<file path="config.mk">
export PLATFORM = ihp-sg13g2
export DESIGN_NAME = io_bus_arbiter_flat
export DESIGN_NICKNAME = d
export VERILOG_FILES = /design/src/rtl/io_bus_pkg.sv /design/src/rtl/io_bus_arbiter_if.sv /design/src/rtl/rr_picker.sv /design/src/rtl/io_bus_arbiter.sv /design/src/flat_wrapper.sv
export SDC_FILE = /design/constraint.sdc
export NUM_CORES = 1
export LEC_CHECK = 0
export BUFFER_PORTS_ARGS = -buffer_cell sg13g2_buf_1
export CAP_MARGIN = 20
export CORE_MARGIN = 35
export CORE_UTILIZATION = 51
export DETAILED_ROUTE_END_ITERATION = 16
export GPL_ROUTABILITY_DRIVEN = 0
export PLACE_DENSITY_LB_ADDON = 0.2
export SETUP_SLACK_MARGIN = 0.2
export SLEW_MARGIN = 20
export SYNTH_ARGS = -nofsm -noshare
export SYNTH_HDL_FRONTEND = slang
export SYNTH_HIERARCHICAL = 1
export SYNTH_SLANG_ARGS = --single-unit
export TNS_END_PERCENT = 30
</file>
<file path="constraint.sdc">
create_clock -name clk -period 2.5 [get_ports clk]
set_input_delay 0 -clock clk [delete_from_list [all_inputs] [get_ports clk]]
set_output_delay 0 -clock clk [all_outputs]
set_load 0.1 [all_outputs]
</file>
<file path="src/rtl/io_bus_pkg.sv">
// Shared io_bus types: address/data words and arbiter states.
// Used by the arbiter, its interface and io_bus memory users.
package io_bus_pkg;

  localparam int IO_ADDR_W = 9;
  localparam int IO_DATA_W = 64;

  typedef logic [0:IO_ADDR_W-1] io_addr_t;
  typedef logic [0:IO_DATA_W-1] io_data_t;

  typedef enum logic [1:0] {
    IDLE,
    ACCESS,
    RESP
  } io_arb_state_e;

endpackage

</file>
<file path="src/rtl/io_bus_arbiter_if.sv">
// Requester handshakes plus io_bus address/data port.
// slave = arbiter side, master = requesters and io_bus.
interface io_bus_arbiter_if
  import io_bus_pkg::*;
#(
  parameter int NUM_REQ = 3
) ();

  logic     [0:NUM_REQ-1] req_valid;
  io_addr_t [0:NUM_REQ-1] req_addr;
  io_data_t [0:NUM_REQ-1] req_wdata;
  logic     [0:NUM_REQ-1] req_we;
  logic     [0:NUM_REQ-1] req_lock;
  logic     [0:NUM_REQ-1] req_ready;
  logic     [0:NUM_REQ-1] rsp_valid;
  io_data_t               rsp_data;
  logic     [0:NUM_REQ-1] rsp_ready;
  io_addr_t               bus_addr;
  io_data_t               bus_write_data;
  logic                   bus_write_enable;
  io_data_t               bus_read_data;

  modport slave (
    input  req_valid, req_addr, req_wdata,
    input  req_we, req_lock, rsp_ready,
    input  bus_read_data,
    output req_ready, rsp_valid, rsp_data,
    output bus_addr, bus_write_data,
    output bus_write_enable
  );

  modport master (
    output req_valid, req_addr, req_wdata,
    output req_we, req_lock, rsp_ready,
    output bus_read_data,
    input  req_ready, rsp_valid, rsp_data,
    input  bus_addr, bus_write_data,
    input  bus_write_enable
  );

endinterface

</file>
<file path="src/rtl/rr_picker.sv">
// Round-robin picker: first valid index after last,
// searching upward and wrapping modulo N.
module rr_picker #(
  parameter int N = 3
) (
  input  logic [0:N-1]         valid,
  input  logic [$clog2(N)-1:0] last,
  output logic [0:N-1]         gnt,
  output logic [$clog2(N)-1:0] gnt_idx,
  output logic                 any
);

  localparam int W = $clog2(N);

  // scan N slots starting just after last
  always_comb begin
    int idx;
    idx     = 0;
    gnt     = '0;
    gnt_idx = last;
    any     = 1'b0;
    for (int k = 1; k <= N; k++) begin
      idx = (int'(last) + k) % N;
      if (!any && valid[idx]) begin
        any     = 1'b1;
        gnt_idx = W'(idx);
      end
    end
    for (int i = 0; i < N; i++) begin
      gnt[i] = any && (gnt_idx == W'(i));
    end
  end

endmodule

</file>
<file path="src/rtl/io_bus_arbiter.sv">
// Round-robin io_bus arbiter, one transaction in flight.
// Optional lock for atomic RMW: define IO_ARB_LOCK_EN.
module io_bus_arbiter
  import io_bus_pkg::*;
#(
  parameter int NUM_REQ = 3
) (
  input logic             clk,
  input logic             rst,
  io_bus_arbiter_if.slave ifc
);

  localparam int IW = $clog2(NUM_REQ);

  io_arb_state_e      state;
  logic [IW-1:0]      last_grant;
  io_addr_t           addr_q;
  io_data_t           wdata_q;
  logic               we_q;
  io_data_t           rsp_data_q;
  logic [0:NUM_REQ-1] rsp_valid_q;
  logic [0:NUM_REQ-1] last_oh;
  logic [0:NUM_REQ-1] pick_valid;
  logic [0:NUM_REQ-1] gnt;
  logic [IW-1:0]      gnt_idx;
  logic               any;

`ifdef IO_ARB_LOCK_EN
  logic          lock_q;
  logic          lock_active;
  logic [IW-1:0] lock_owner;

  // while locked only the owner may win
  always_comb begin
    pick_valid = ifc.req_valid;
    if (lock_active) begin
      for (int i = 0; i < NUM_REQ; i++) begin
        pick_valid[i] = ifc.req_valid[i] &&
                        (lock_owner == IW'(i));
      end
    end
  end
`else
  logic unused_lock;

  assign unused_lock = ^ifc.req_lock;
  assign pick_valid  = ifc.req_valid;
`endif

  rr_picker #(
    .N(NUM_REQ)
  ) u_pick (
    .valid   (pick_valid),
    .last    (last_grant),
    .gnt     (gnt),
    .gnt_idx (gnt_idx),
    .any     (any)
  );

  // one-hot of the current grant for the response
  always_comb begin
    last_oh = '0;
    for (int i = 0; i < NUM_REQ; i++) begin
      last_oh[i] = (last_grant == IW'(i));
    end
  end

  assign ifc.req_ready = (state == IDLE) ? gnt : '0;
  assign ifc.rsp_valid = rsp_valid_q;
  assign ifc.rsp_data  = rsp_data_q;
  assign ifc.bus_addr  = addr_q;
  assign ifc.bus_write_data = wdata_q;
  assign ifc.bus_write_enable =
    (state == ACCESS) && we_q && !rst;

  // IDLE -> ACCESS -> RESP -> IDLE transaction FSM
  always_ff @(posedge clk) begin
    if (rst) begin
      state       <= IDLE;
      last_grant  <= IW'(NUM_REQ - 1);
      addr_q      <= '0;
      wdata_q     <= '0;
      we_q        <= 1'b0;
      rsp_data_q  <= '0;
      rsp_valid_q <= '0;
`ifdef IO_ARB_LOCK_EN
      lock_q      <= 1'b0;
      lock_active <= 1'b0;
      lock_owner  <= '0;
`endif
    end else begin
      unique case (state)
        IDLE: begin
          if (any) begin
            addr_q     <= ifc.req_addr[gnt_idx];
            wdata_q    <= ifc.req_wdata[gnt_idx];
            we_q       <= ifc.req_we[gnt_idx];
            last_grant <= gnt_idx;
`ifdef IO_ARB_LOCK_EN
            lock_q     <= ifc.req_lock[gnt_idx];
`endif
            state      <= ACCESS;
          end
        end
        ACCESS: begin
          rsp_data_q  <= we_q ? '0 : ifc.bus_read_data;
          rsp_valid_q <= last_oh;
          state       <= RESP;
        end
        RESP: begin
          if (ifc.rsp_ready[last_grant]) begin
            rsp_valid_q <= '0;
            state       <= IDLE;
`ifdef IO_ARB_LOCK_EN
            lock_active <= lock_q;
            lock_owner  <= last_grant;
`endif
          end
        end
        default: state <= IDLE;
      endcase
    end
  end

endmodule

</file>
<file path="src/flat_wrapper.sv">
// flat-port wrapper written by rule: the top's interface ports become plain ports
module io_bus_arbiter_flat import io_bus_pkg::*;
#(
  parameter int NUM_REQ = 3
)
  (clk, rst, ifc_req_valid, ifc_req_addr, ifc_req_wdata, ifc_req_we, ifc_req_lock, ifc_rsp_ready, ifc_bus_read_data, ifc_req_ready, ifc_rsp_valid, ifc_rsp_data, ifc_bus_addr, ifc_bus_write_data, ifc_bus_write_enable);
  io_bus_arbiter_if #(.NUM_REQ(NUM_REQ)) ifc_i ();
  input logic clk;
  input logic rst;
  input wire logic [$bits(ifc_i.req_valid)-1:0] ifc_req_valid;
  input wire logic [$bits(ifc_i.req_addr)-1:0] ifc_req_addr;
  input wire logic [$bits(ifc_i.req_wdata)-1:0] ifc_req_wdata;
  input wire logic [$bits(ifc_i.req_we)-1:0] ifc_req_we;
  input wire logic [$bits(ifc_i.req_lock)-1:0] ifc_req_lock;
  input wire logic [$bits(ifc_i.rsp_ready)-1:0] ifc_rsp_ready;
  input wire logic [$bits(ifc_i.bus_read_data)-1:0] ifc_bus_read_data;
  output wire logic [$bits(ifc_i.req_ready)-1:0] ifc_req_ready;
  output wire logic [$bits(ifc_i.rsp_valid)-1:0] ifc_rsp_valid;
  output wire logic [$bits(ifc_i.rsp_data)-1:0] ifc_rsp_data;
  output wire logic [$bits(ifc_i.bus_addr)-1:0] ifc_bus_addr;
  output wire logic [$bits(ifc_i.bus_write_data)-1:0] ifc_bus_write_data;
  output wire logic [$bits(ifc_i.bus_write_enable)-1:0] ifc_bus_write_enable;
  assign ifc_i.req_valid = ifc_req_valid;
  assign ifc_i.req_addr = ifc_req_addr;
  assign ifc_i.req_wdata = ifc_req_wdata;
  assign ifc_i.req_we = ifc_req_we;
  assign ifc_i.req_lock = ifc_req_lock;
  assign ifc_i.rsp_ready = ifc_rsp_ready;
  assign ifc_i.bus_read_data = ifc_bus_read_data;
  assign ifc_req_ready = ifc_i.req_ready;
  assign ifc_rsp_valid = ifc_i.rsp_valid;
  assign ifc_rsp_data = ifc_i.rsp_data;
  assign ifc_bus_addr = ifc_i.bus_addr;
  assign ifc_bus_write_data = ifc_i.bus_write_data;
  assign ifc_bus_write_enable = ifc_i.bus_write_enable;
  io_bus_arbiter #(.NUM_REQ(NUM_REQ)) u_core (.clk(clk), .rst(rst), .ifc(ifc_i));
endmodule
</file>
==> summary.md, run 1 <==
| Metric | Value |
|---|---|
| Status | `complete, but fails checks` |
| Failing checks | `fanout limit` |
| Fin cells | `1649` |
| Area growth syn-to-layout | `64.9%` |
| Floorplan row count | `42` |
| Type of origin of the critical path | `flop` |
| Wire length on Metal3 | `25.7 mm` |
| Final Max Tran Viols | `0` |
| Tapcell Cnt | `0` |
| Clock-pin slew on the worst setup and hold paths | `30 ps` |
| Pre-Repair DR Iteration Count | `5` |
| Cell Count Post-Placement | `1393` |
| Max Root-Sink Buffers | `3` |
| Worst Path Arrival | `2420 ps` |
| Die width | `234 um` |
| Worst Setup SP | `u_core/last_grant[1]` |
| Fin crit share | `0.879` |
| Vias/cell | `6.22` |
| Slew @ Worst Pin | `490 ps` |
| Mean Syn Cell Area | `17.7 um2` |
| Drt total wl | `61.0 mm` |
| DR vias | `10300` |
| Layout Nets | `1933` |
| All-layer global routing usage | `0.141` |
| Die ar. | `54900 um2` |
| Metal4 wire length | `5.20 mm` |
| Wire length on Metal2 | `30.0 mm` |
| Mapped cell area | `13800 um2` |
| Post-CTS sizing | `0` |
| Power per cell area | `393 nW/um2` |
| Io pins | `441` |
| Worst setup EP type | `flop` |
| Kind of critical path | `reg -> reg` |
| Core Region | `26100 um2` |
| Final Hold Fails | `0` |
| Peak VDD IR | `2.73 mV` |
| Initial antenna violation count | `0` |
| GRT overflow | `0` |
| First-pass GRT wire length | `85.2 mm` |
| CTS tree | `built` |
| Max cap viols | `0` |
| Fmax | `455 MHz` |
| Final setup fails | `0` |
| Min-delay src | `ifc_req_wdata[120]` |
| Req. time, crit path | `2730 ps` |
| Clk_skew | `16.3 ps` |
| Detailed placer's ending HPWL | `40.4 mm` |
| Area contributors post-synth | `dfrbpq_1 (52%), mux2_1 (10%), a221oi_1 (7.9%)` |
| Largest net degree at the start of global routing | `17` |
| DR DRC count | `0` |
| H-tree depth | `5` |
| Highest layer used for signal routing | `Metal5` |
| Root buffer cell | `buf_8` |
| Die H | `234 um` |
| Starting DRT DRC Count | `1219` |
| Clk sink count | `145` |
| Leakage | `446 nW` |
| Post-route minimum period | `2200 ps` |
| Vias in the first global route | `9987` |
| FF-to-FF Start | `u_core/last_grant[1]` |
| Share of post-route cells with drive strength above 1 | `0.0376` |
| Slew HR | `0.804` |
| Inserted Diodes | `0` |
| Distinct cells, synth | `26` |
| CTS Buf Count | `49` |
| Register area share after synthesis | `0.516` |
| Max-fanout violation count | `1` |
| Synth Instances | `778` |
| Synth area leader | `dfrbpq_1` |
| Initial Util | `0.529` |
| RSZ-0062 raised after global routing | `true` |
| #FFs+latches synth | `145` |
| Hold_ws | `22.6 ps` |
| Yosys top cell area share | `0.516` |
| Crit path max fanout | `8` |
| Post-route antenna net violation count | `0` |
| DR WL/cell | `37.0 um` |
| Port Buf Inserts | `437` |
| Worst-Skew Late Latency | `380 ps` |
| Hold crit path type | `in -> reg` |
| Yosys Warn Count | `5` |
| Setup TNS | `0 ps` |
[cell usage in the layout, fill, tap and decap left out, types with 5 or more instances in the layout]
cell type      count
inv_1             21
buf_16            16
buf_1            549
nand2_1           70
and2_1             5
nor2_1            80
a221oi_1          75
mux2_1            76
buf_8             33
nor3_1            75
dfrbpq_1         145
nand3_1           65
tiehi            145
buf_2              5
dlygate4sd3_1    190
a21oi_1           72
o21ai_1            5
[flip-flops by register name, summed over array words and instances (netlist names)]
signal / flops
u_core/we_q: 1
u_core/ifc.rsp_valid: 3
u_core/ifc.bus_addr: 9
u_core/state: 2
u_core/ifc.bus_write_data: 64
u_core/last_grant: 2
u_core/ifc.rsp_data: 64
[final timing paths]
| check | slack (ps) | to | cells past startpoint |
|---|---|---|---|
| max | 300 | u_core/ifc.bus_write_data[24] | 11 |
| min | 20 | u_core/ifc.bus_write_data[56] | 4 |
| max reg2reg | 300 | u_core/ifc.bus_write_data[24] | 11 |
| min reg2reg | 300 | u_core/ifc.rsp_data[0] | 2 |
[per-stage QoR]
stage               setup WS (ps)  utilization  cell area [um2]  power (mW)
floorplan                    1010            -            14800        5.24
global placement              761        0.691            18000        5.69
detailed placement            722        0.691            18000        5.72
CTS                           394        0.871            22700        8.76
global route                  196        0.872            22700        9.18
finish                        302        0.872            22700        8.93
[kinds of logic after synthesis]
group / Yosys count / synth area share
buffers and inverters: 88 / 0.0628
multiplexers: 76 / 0.100
other: 1 / 0.000527
AND/OR/NAND/NOR: 311 / 0.187
flip-flops: 145 / 0.516
AO/OA/AOI/OAI: 157 / 0.134
[layout make-up]
type / instances / area (um2)
repair buffers: 744 / 7130
inverters: 7 / 43.5
flip-flops and latches: 145 / 7100
clock buffers: 49 / 1500
fillers: 733 / 3340
tie cells: 145 / 1050
multi-input cells: 544 / 5800
clock inverters: 15 / 81.6
[cells in the mapped netlist]
master    number
dfrbpq_1     145
nor2_1        80
mux2_1        76
a221oi_1      75
nor3_1        75
a21oi_1       72
nand2_1       70
nand3_1       65
buf_1         42
buf_2         19
buf_4         14
buf_8          6
inv_1          6
and2_1         5
o21ai_1        5
a21o_1         4
nand2b_1       4
nor2b_1        4
nand2_2        2
nor2_2         2
nor2b_2        2
a22oi_1        1
and3_1         1
inv_4          1
nor3_2         1
tiehi          1
[per-layer routing]
layer / GRT usage / vias to the layer above
Metal5: 0 / -
Metal4: 0.0122 / 11
Metal3: 0.208 / 823
Metal2: 0.360 / 4890
Metal1: - / 4537
[worst max-delay path: stages, from the launching register on]
cell and delay (ps):
dfrbpq_1 220, nand2_1 100, a21oi_1 100, o21ai_1 70, inv_1 160, buf_1 190
buf_1 180, buf_1 180, buf_1 200, a221oi_1 120, dlygate4sd3_1 420, nor3_1 130
[report_power, final]
| group | switching (mW) | total [mW] | internal (mW) |
|---|---|---|---|
| combinational | 1.75 | 2.55 | 0.799 |
| sequential | 0.106 | 3.60 | 3.50 |
| clock | 0.864 | 2.78 | 1.91 |
| total | 2.72 | 8.93 | 6.21 |
[what timing repair did]
item	CTS	global route
setup buffers	0	2
setup endpoints to repair	0	6
hold endpoints to repair	142	0
hold buffers	190	0
No activity file was read; power rests on OpenSTA's default activity.
==> inputs of run 2 (changes only) <==
==> constraint.sdc (replaced) <==
create_clock -name clk -period 2.5 [get_ports clk]
set_input_delay 0.125 -clock clk [delete_from_list [all_inputs] [get_ports clk]]
set_output_delay 0.125 -clock clk [all_outputs]
set_load 0.1 [all_outputs]
==> summary.md, run 2 (same netlist as run 1, synthesis figures left out) <==
| Metric | Value |
|---|---|
| CTS tree | `built (unchanged)` |
| First-pass GRT wire length | `75.3 mm (was 85.2 mm)` |
| Failing checks | `fanout limit (unchanged)` |
| Worst-Skew Late Latency | `370 ps (was 380 ps)` |
| Post-CTS sizing | `0 (unchanged)` |
| Max cap viols | `0 (unchanged)` |
| Kind of critical path | `reg -> reg (unchanged)` |
| Commonest non-fill, non-tap cell in the layout | `buf_1 (unchanged)` |
| Crit path max fanout | `8 (unchanged)` |
| Die H | `234 um (unchanged)` |
| Crit path max-delay family | `buffers and inverters (unchanged)` |
| Area growth syn-to-layout | `53.4% (was 64.9%)` |
| Buf/Inv on CP | `5 (was 6)` |
| FF-to-FF Start | `u_core/last_grant[1] (unchanged)` |
| Reg2Reg Setup Slack | `630 ps (was 300 ps)` |
| Most frequent cells in the layout | `buf_1 (550), dfrbpq_1 (145), tiehi (145) (was buf_1 (549), dlygate4sd3_1 (190), dfrbpq_1 (145), tiehi (145), nor2_1 (80))` |
| Fmax | `535 MHz (was 455 MHz)` |
| R2R depth | `11 (unchanged)` |
| CTS Buf Count | `49 (unchanged)` |
| Share of post-route cells with drive strength above 1 | `0.0380 (was 0.0376)` |
| Worst Path Arrival | `2090 ps (was 2420 ps)` |
| Die width | `234 um (unchanged)` |
| Layout Nets | `1835 (was 1933)` |
| Vias in the first global route | `8976 (was 9987)` |
| Clk_skew | `8.50 ps (was 16.3 ps)` |
| RSZ-0062 raised after global routing | `false (was true)` |
| Worst setup EP type | `flop (unchanged)` |
| Largest net degree at the start of global routing | `17 (unchanged)` |
| Req. time, crit path | `2720 ps (was 2730 ps)` |
| Min-delay src | `ifc_req_wdata[16] (was ifc_req_wdata[120])` |
| Post-route minimum period | `1870 ps (was 2200 ps)` |
| Tapcell Cnt | `0 (unchanged)` |
| Floorplan row count | `42 (unchanged)` |
| Root buffer cell | `buf_8 (unchanged)` |
| Inserted Diodes | `0 (unchanged)` |
| H-tree depth | `5 (unchanged)` |
| R2R Path End | `u_core/ifc.bus_write_data[20] (was u_core/ifc.bus_write_data[24])` |
| Port Buf Inserts | `437 (unchanged)` |
| DR vias | `8964 (was 10300)` |
| Io pins | `441 (unchanged)` |
| Critical Path Max Stage Delay | `230 ps (was 420 ps)` |
| Peak VDD IR | `8.57 mV (was 2.73 mV)` |
| Hold crit path type | `in -> reg (unchanged)` |
| Slew HR | `0.805 (was 0.804)` |
| Hold depth | `3 (was 4)` |
| Final setup fails | `0 (unchanged)` |
| Vias/cell | `5.78 (was 6.22)` |
| Post-CTS setup repair buffer count | `0 (unchanged)` |
| Core Region | `26100 um2 (unchanged)` |
| Setup TNS | `0 ps (unchanged)` |
| GRT overflow | `0 (unchanged)` |
| Starting DRT DRC Count | `665 (was 1219)` |
| Initial antenna violation count | `0 (unchanged)` |
| Drt total wl | `53.8 mm (was 61.0 mm)` |
| Detailed placer's ending HPWL | `40.4 mm (about the same)` |
| Clk sink count | `145 (unchanged)` |
| Power per cell area | `408 nW/um2 (was 393 nW/um2)` |
| Filler cell count | `1008 (was 733)` |
| DR DRC count | `0 (unchanged)` |
| Status | `complete, but fails checks (unchanged)` |
| Leakage | `472 nW (was 446 nW)` |
| Slew @ Worst Pin | `488 ps (was 490 ps)` |
| Clock-pin slew on the worst setup and hold paths | `20 ps (was 30 ps)` |
| Design Area, Final | `21100 um2 (was 22700 um2)` |
| Type of origin of the critical path | `flop (unchanged)` |
| Pre-Repair DR Iteration Count | `5 (unchanged)` |
| Max Root-Sink Buffers | `3 (unchanged)` |
| All-layer global routing usage | `0.126 (was 0.141)` |
| Final Max Tran Viols | `0 (unchanged)` |
| Slowest CP cell | `nor2_2 (was dlygate4sd3_1)` |
| DR WL/cell | `34.7 um (was 37.0 um)` |
| Fin crit share | `0.748 (was 0.879)` |
| Max-fanout violation count | `1 (unchanged)` |
| Final Hold Fails | `0 (unchanged)` |
| Post-route antenna net violation count | `0 (unchanged)` |
| Placed inst area | `18000 um2 (about the same)` |
| Hold Path End | `u_core/ifc.bus_write_data[16] (was u_core/ifc.bus_write_data[56])` |
| # hold bufs at CTS | `94 (was 190)` |
| Critical path, cell by cell | `buf_1 > nor2_1 > a21oi_1 > o21ai_1 > inv_1 > nor2_2 > buf_1 > buf_1 > buf_1 > a221oi_1 > nor3_1 (was nand2_1 > a21oi_1 > o21ai_1 > inv_1 > buf_1 > buf_1 > buf_1 > buf_1 > a221oi_1 > dlygate4sd3_1 > nor3_1)` |
| Most used cell, CP | `buf_1 (unchanged)` |
| Initial Util | `0.529 (unchanged)` |
| Die ar. | `54900 um2 (unchanged)` |
[run 2: through the flow]
| step | worst slack, ps | utilization | cells | power [mW] | hold slack [ps] |
|---|---|---|---|---|---|
| final | 631 | 0.811 | 1551 | 8.61 | 16.4 |
| after global routing | 490 | 0.811 | 1551 | 8.89 | 3.43 |
| after CTS | 657 | 0.811 | 1551 | 8.56 | 0.854 |
| after detailed placement | 677 | 0.691 | 1393 | 5.71 | 284 |
| after global placement | 728 | 0.691 | 1393 | 5.68 | 280 |
| after floorplan | 881 | - | 922 | 5.24 | 243 |
[run 2: power by group]
part / internal, mW / switching [mW]
combinational: 0.595 / 1.65
clock: 1.91 / 0.863
sequential: 3.50 / 0.0944
[run 2: layer usage]
| metal | global-route usage | vias to the layer above | wire length, um |
|---|---|---|---|
| Metal2 | 0.314 | 4194 | 26600 |
| Metal1 | - | 4333 | - |
| Metal3 | 0.193 | 433 | 23700 |
| Metal4 | 0.00957 | 4 | 3470 |
| Metal5 | 0 | - | 47 |
[run 2: worst register-to-register path, stage delays in order, from the launching register on]
cell and delay [ps]:
dfrbpq_1 170, buf_1 150, nor2_1 90, a21oi_1 40
o21ai_1 100, inv_1 160, nor2_2 230, buf_1 190
buf_1 150, buf_1 180, a221oi_1 120, nor3_1 140
[run 2: worst max path at each step]
stage | start | end | slack [ps] | depth (start not counted)
final | u_core/last_grant[1] | u_core/ifc.bus_write_data[20] | 630 | 11
after global routing | u_core/last_grant[1] | u_core/ifc.bus_write_data[20] | 490 | 11
after CTS | u_core/last_grant[1] | u_core/ifc.bus_write_data[20] | 660 | 11
after detailed placement | u_core/last_grant[1] | u_core/ifc.bus_write_data[20] | 680 | 11
after global placement | ifc_req_valid[1] | u_core/ifc.bus_write_data[11] | 730 | 9
after floorplan | u_core/state[1] | ifc_bus_write_enable | 880 | 4
[run 2: final cells by class]
cell class	instances	area, um2	area share
Multi-Input combinational cell	544	5800	0.275
Clock inverter	15	81.6	0.00386
Timing Repair Buffer	646	5540	0.262
Sequential cell	145	7100	0.336
Inverter	7	43.5	0.00206
Tie cell	145	1050	0.0498
Clock buffer	49	1500	0.0712
==> inputs of run 3 (changes only) <==
--- a/config.mk
+++ b/config.mk
@@ -8,7 +8,7 @@
 export BUFFER_PORTS_ARGS = -buffer_cell sg13g2_buf_1
 export CAP_MARGIN = 20
 export CORE_MARGIN = 35
-export CORE_UTILIZATION = 51
+export CORE_UTILIZATION = 43
 export DETAILED_ROUTE_END_ITERATION = 16
 export GPL_ROUTABILITY_DRIVEN = 0
 export PLACE_DENSITY_LB_ADDON = 0.2
==> constraint.sdc (replaced) <==
create_clock -name clk -period 1.6 [get_ports clk]
set_input_delay 0.08 -clock clk [delete_from_list [all_inputs] [get_ports clk]]
set_output_delay 0.08 -clock clk [all_outputs]
set_load 0.1 [all_outputs]
==> summary.md, run 3 (same netlist as run 1, synthesis figures left out) <==
| Metric | Value |
|---|---|
| Largest net degree at the start of global routing | `17 (unchanged)` |
| Commonest non-fill, non-tap cell in the layout | `buf_1 (unchanged)` |
| Share of post-route cells with drive strength above 1 | `0.0754 (was 0.0380)` |
| Flop pwr share | `0.410 (was 0.417)` |
| Final Hold Fails | `1 (was 0)` |
| R2R Path End | `u_core/ifc.bus_write_data[1] (was u_core/ifc.bus_write_data[20])` |
| DR DRC count | `0 (unchanged)` |
| Tot Pwr | `13.7 mW (was 8.61 mW)` |
| Clk_skew | `6.17 ps (was 8.50 ps)` |
| Hold crit path type | `in -> reg (unchanged)` |
| Hold depth | `3 (unchanged)` |
| DR WL/cell | `33.8 um (was 34.7 um)` |
| Initial Util | `0.444 (was 0.529)` |
| Final Max Tran Viols | `0 (unchanged)` |
| Die H | `249 um (was 234 um)` |
| Min-delay src | `ifc_req_wdata[20] (was ifc_req_wdata[16])` |
| Worst setup EP type | `flop (unchanged)` |
| CTS tree | `built (unchanged)` |
| Clk sink count | `145 (unchanged)` |
| Area growth syn-to-layout | `62.4% (was 53.4%)` |
| GRT overflow | `0 (unchanged)` |
| Die width | `249 um (was 234 um)` |
| Initial antenna violation count | `0 (unchanged)` |
| DR vias | `9134 (was 8964)` |
| Io pins | `441 (unchanged)` |
| Port Buf Inserts | `437 (unchanged)` |
| Int Power | `9.59 mW (was 6.01 mW)` |
| Pre-Repair DR Iteration Count | `5 (unchanged)` |
| Sw frac | `0.300 (was 0.303)` |
| Failing checks | `hold timing, fanout limit (was fanout limit)` |
| Core Region | `31000 um2 (was 26100 um2)` |
| Max Root-Sink Buffers | `3 (unchanged)` |
| Clock power share | `0.316 (was 0.322)` |
| First-pass GRT wire length | `76.3 mm (was 75.3 mm)` |
| Fin crit share | `0.875 (was 0.748)` |
| Combinational Power Share | `0.275 (was 0.261)` |
| Worst Path Arrival | `1640 ps (was 2090 ps)` |
| Final setup fails | `0 (unchanged)` |
| Crit path max fanout | `8 (unchanged)` |
| DP Worst Slack | `-146 ps (was 677 ps)` |
| Peak VDD IR | `9.39 mV (was 8.57 mV)` |
| Req. time, crit path | `1840 ps (was 2720 ps)` |
| Clock-pin slew on the worst setup and hold paths | `30 ps (was 20 ps)` |
| Drt total wl | `54.6 mm (was 53.8 mm)` |
| All-layer global routing usage | `0.112 (was 0.126)` |
| Floorplan row count | `46 (was 42)` |
| RSZ-0062 raised after global routing | `true (was false)` |
| Setup TNS | `0 ps (unchanged)` |
| Post-route minimum period | `1400 ps (was 1870 ps)` |
| Layout Nets | `1901 (was 1835)` |
| Vias in the first global route | `9283 (was 8976)` |
| H-tree depth | `5 (unchanged)` |
| Root buffer cell | `buf_8 (unchanged)` |
| Die ar. | `62000 um2 (was 54900 um2)` |
| Slew HR | `0.805 (about the same)` |
| Type of origin of the critical path | `flop (unchanged)` |
| CTS Buf Count | `49 (unchanged)` |
| Slew @ Worst Pin | `490 ps (was 488 ps)` |
| R2R depth | `9 (was 11)` |
| Hold Path End | `u_core/ifc.bus_write_data[20] (was u_core/ifc.bus_write_data[16])` |
| Status | `complete, but fails checks (unchanged)` |
| Max-fanout violation count | `1 (unchanged)` |
| Detailed placer's ending HPWL | `41.4 mm (was 40.4 mm)` |
| Post-route antenna net violation count | `0 (unchanged)` |
| Final setup margin | `200 ps (was 631 ps)` |
| Starting DRT DRC Count | `798 (was 665)` |
| Power per cell area | `612 nW/um2 (was 408 nW/um2)` |
| Tapcell Cnt | `0 (unchanged)` |
| Worst-Skew Late Latency | `370 ps (about the same)` |
| Fmax | `714 MHz (was 535 MHz)` |
| Hold_ws | `-2.32 ps (was 16.4 ps)` |
| NetSw | `4.11 mW (was 2.61 mW)` |
| FF-to-FF Start | `u_core/last_grant[1] (unchanged)` |
| Core Util, Final | `0.721 (was 0.811)` |
| Leakage | `733 nW (was 472 nW)` |
| Most frequent cells in the layout | `buf_1 (525), tiehi (145), dfrbpq_1 (143) (was buf_1 (550), dfrbpq_1 (145), tiehi (145))` |
| Kind of critical path | `reg -> reg (unchanged)` |
| Reg2Reg Setup Slack | `200 ps (was 630 ps)` |
| Inserted Diodes | `0 (unchanged)` |
| Max cap viols | `0 (unchanged)` |
| Vias/cell | `5.65 (was 5.78)` |
[run 3: worst max path at each step]
stage                                    end            startpoint  slack [ps]  cells past startpoint
2_1_floorplan  u_core/ifc.bus_write_data[10]  u_core/last_grant[1]         330                      9
6_report        u_core/ifc.bus_write_data[1]  u_core/last_grant[1]         200                      9
3_3_place_gp   u_core/ifc.bus_write_data[51]      ifc_req_valid[1]          90                      9
5_1_grt        u_core/ifc.bus_write_data[42]  u_core/last_grant[1]         160                      9
4_1_cts                 ifc_bus_write_enable       u_core/state[1]         180                      4
3_5_place_dp   u_core/ifc.bus_write_data[57]      ifc_req_valid[1]        -150                     12
[run 3: layout make-up]
cell class / instances / area (um2)
Tie cell: 145 / 1050
Multi-Input combinational cell: 544 / 5840
Inverter: 7 / 43.5
Clock buffer: 49 / 1500
Clock inverter: 15 / 81.6
Fill cell: 1340 / 8670
Sequential cell: 145 / 7110
Timing Repair Buffer: 712 / 6750
[run 3: critical path, stage by stage, from the launching register on]
cell      delay, ps
dfrbpq_2        210
nand2_2          70
nor2b_2         100
a21oi_2          90
buf_4           160
buf_8           100
buf_2           130
mux2_1          190
a221oi_1        160
nor3_1           70
[run 3: per-stage QoR]
stage               cells  area, um2
finish               1617      22400
global route         1617      22400
CTS                  1612      22200
detailed placement   1415      18400
global placement     1413      18400
floorplan             922      14800
[run 3: repair_timing]
action	CTS	global route
pin swaps	4	19
gates resized for setup	12	29
hold endpoints to repair	132	0
cloned	0	0
hold buffers	132	0
setup buffers	1	5
endpoints found under the setup margin	72	72
[run 3: power groups by stage]
stage | registers [mW] | clock network, mW | logic (mW)
2_1_floorplan | 7.00 | 0 | 1.19
3_3_place_gp | 5.63 | 0 | 3.39
3_5_place_dp | 5.64 | 0 | 3.42
4_1_cts | 5.61 | 4.35 | 3.65
5_1_grt | 5.64 | 4.54 | 3.97
6_report | 5.61 | 4.33 | 3.76
[run 3: routing by layer]
| layer | vias to the layer above | GRT usage | routed length, um |
|---|---|---|---|
| Metal5 | - | 0 | 44 |
| Metal1 | 4476 | - | - |
| Metal2 | 4263 | 0.267 | 26600 |
| Metal4 | 8 | 0.00704 | 2590 |
| Metal3 | 387 | 0.184 | 25400 |
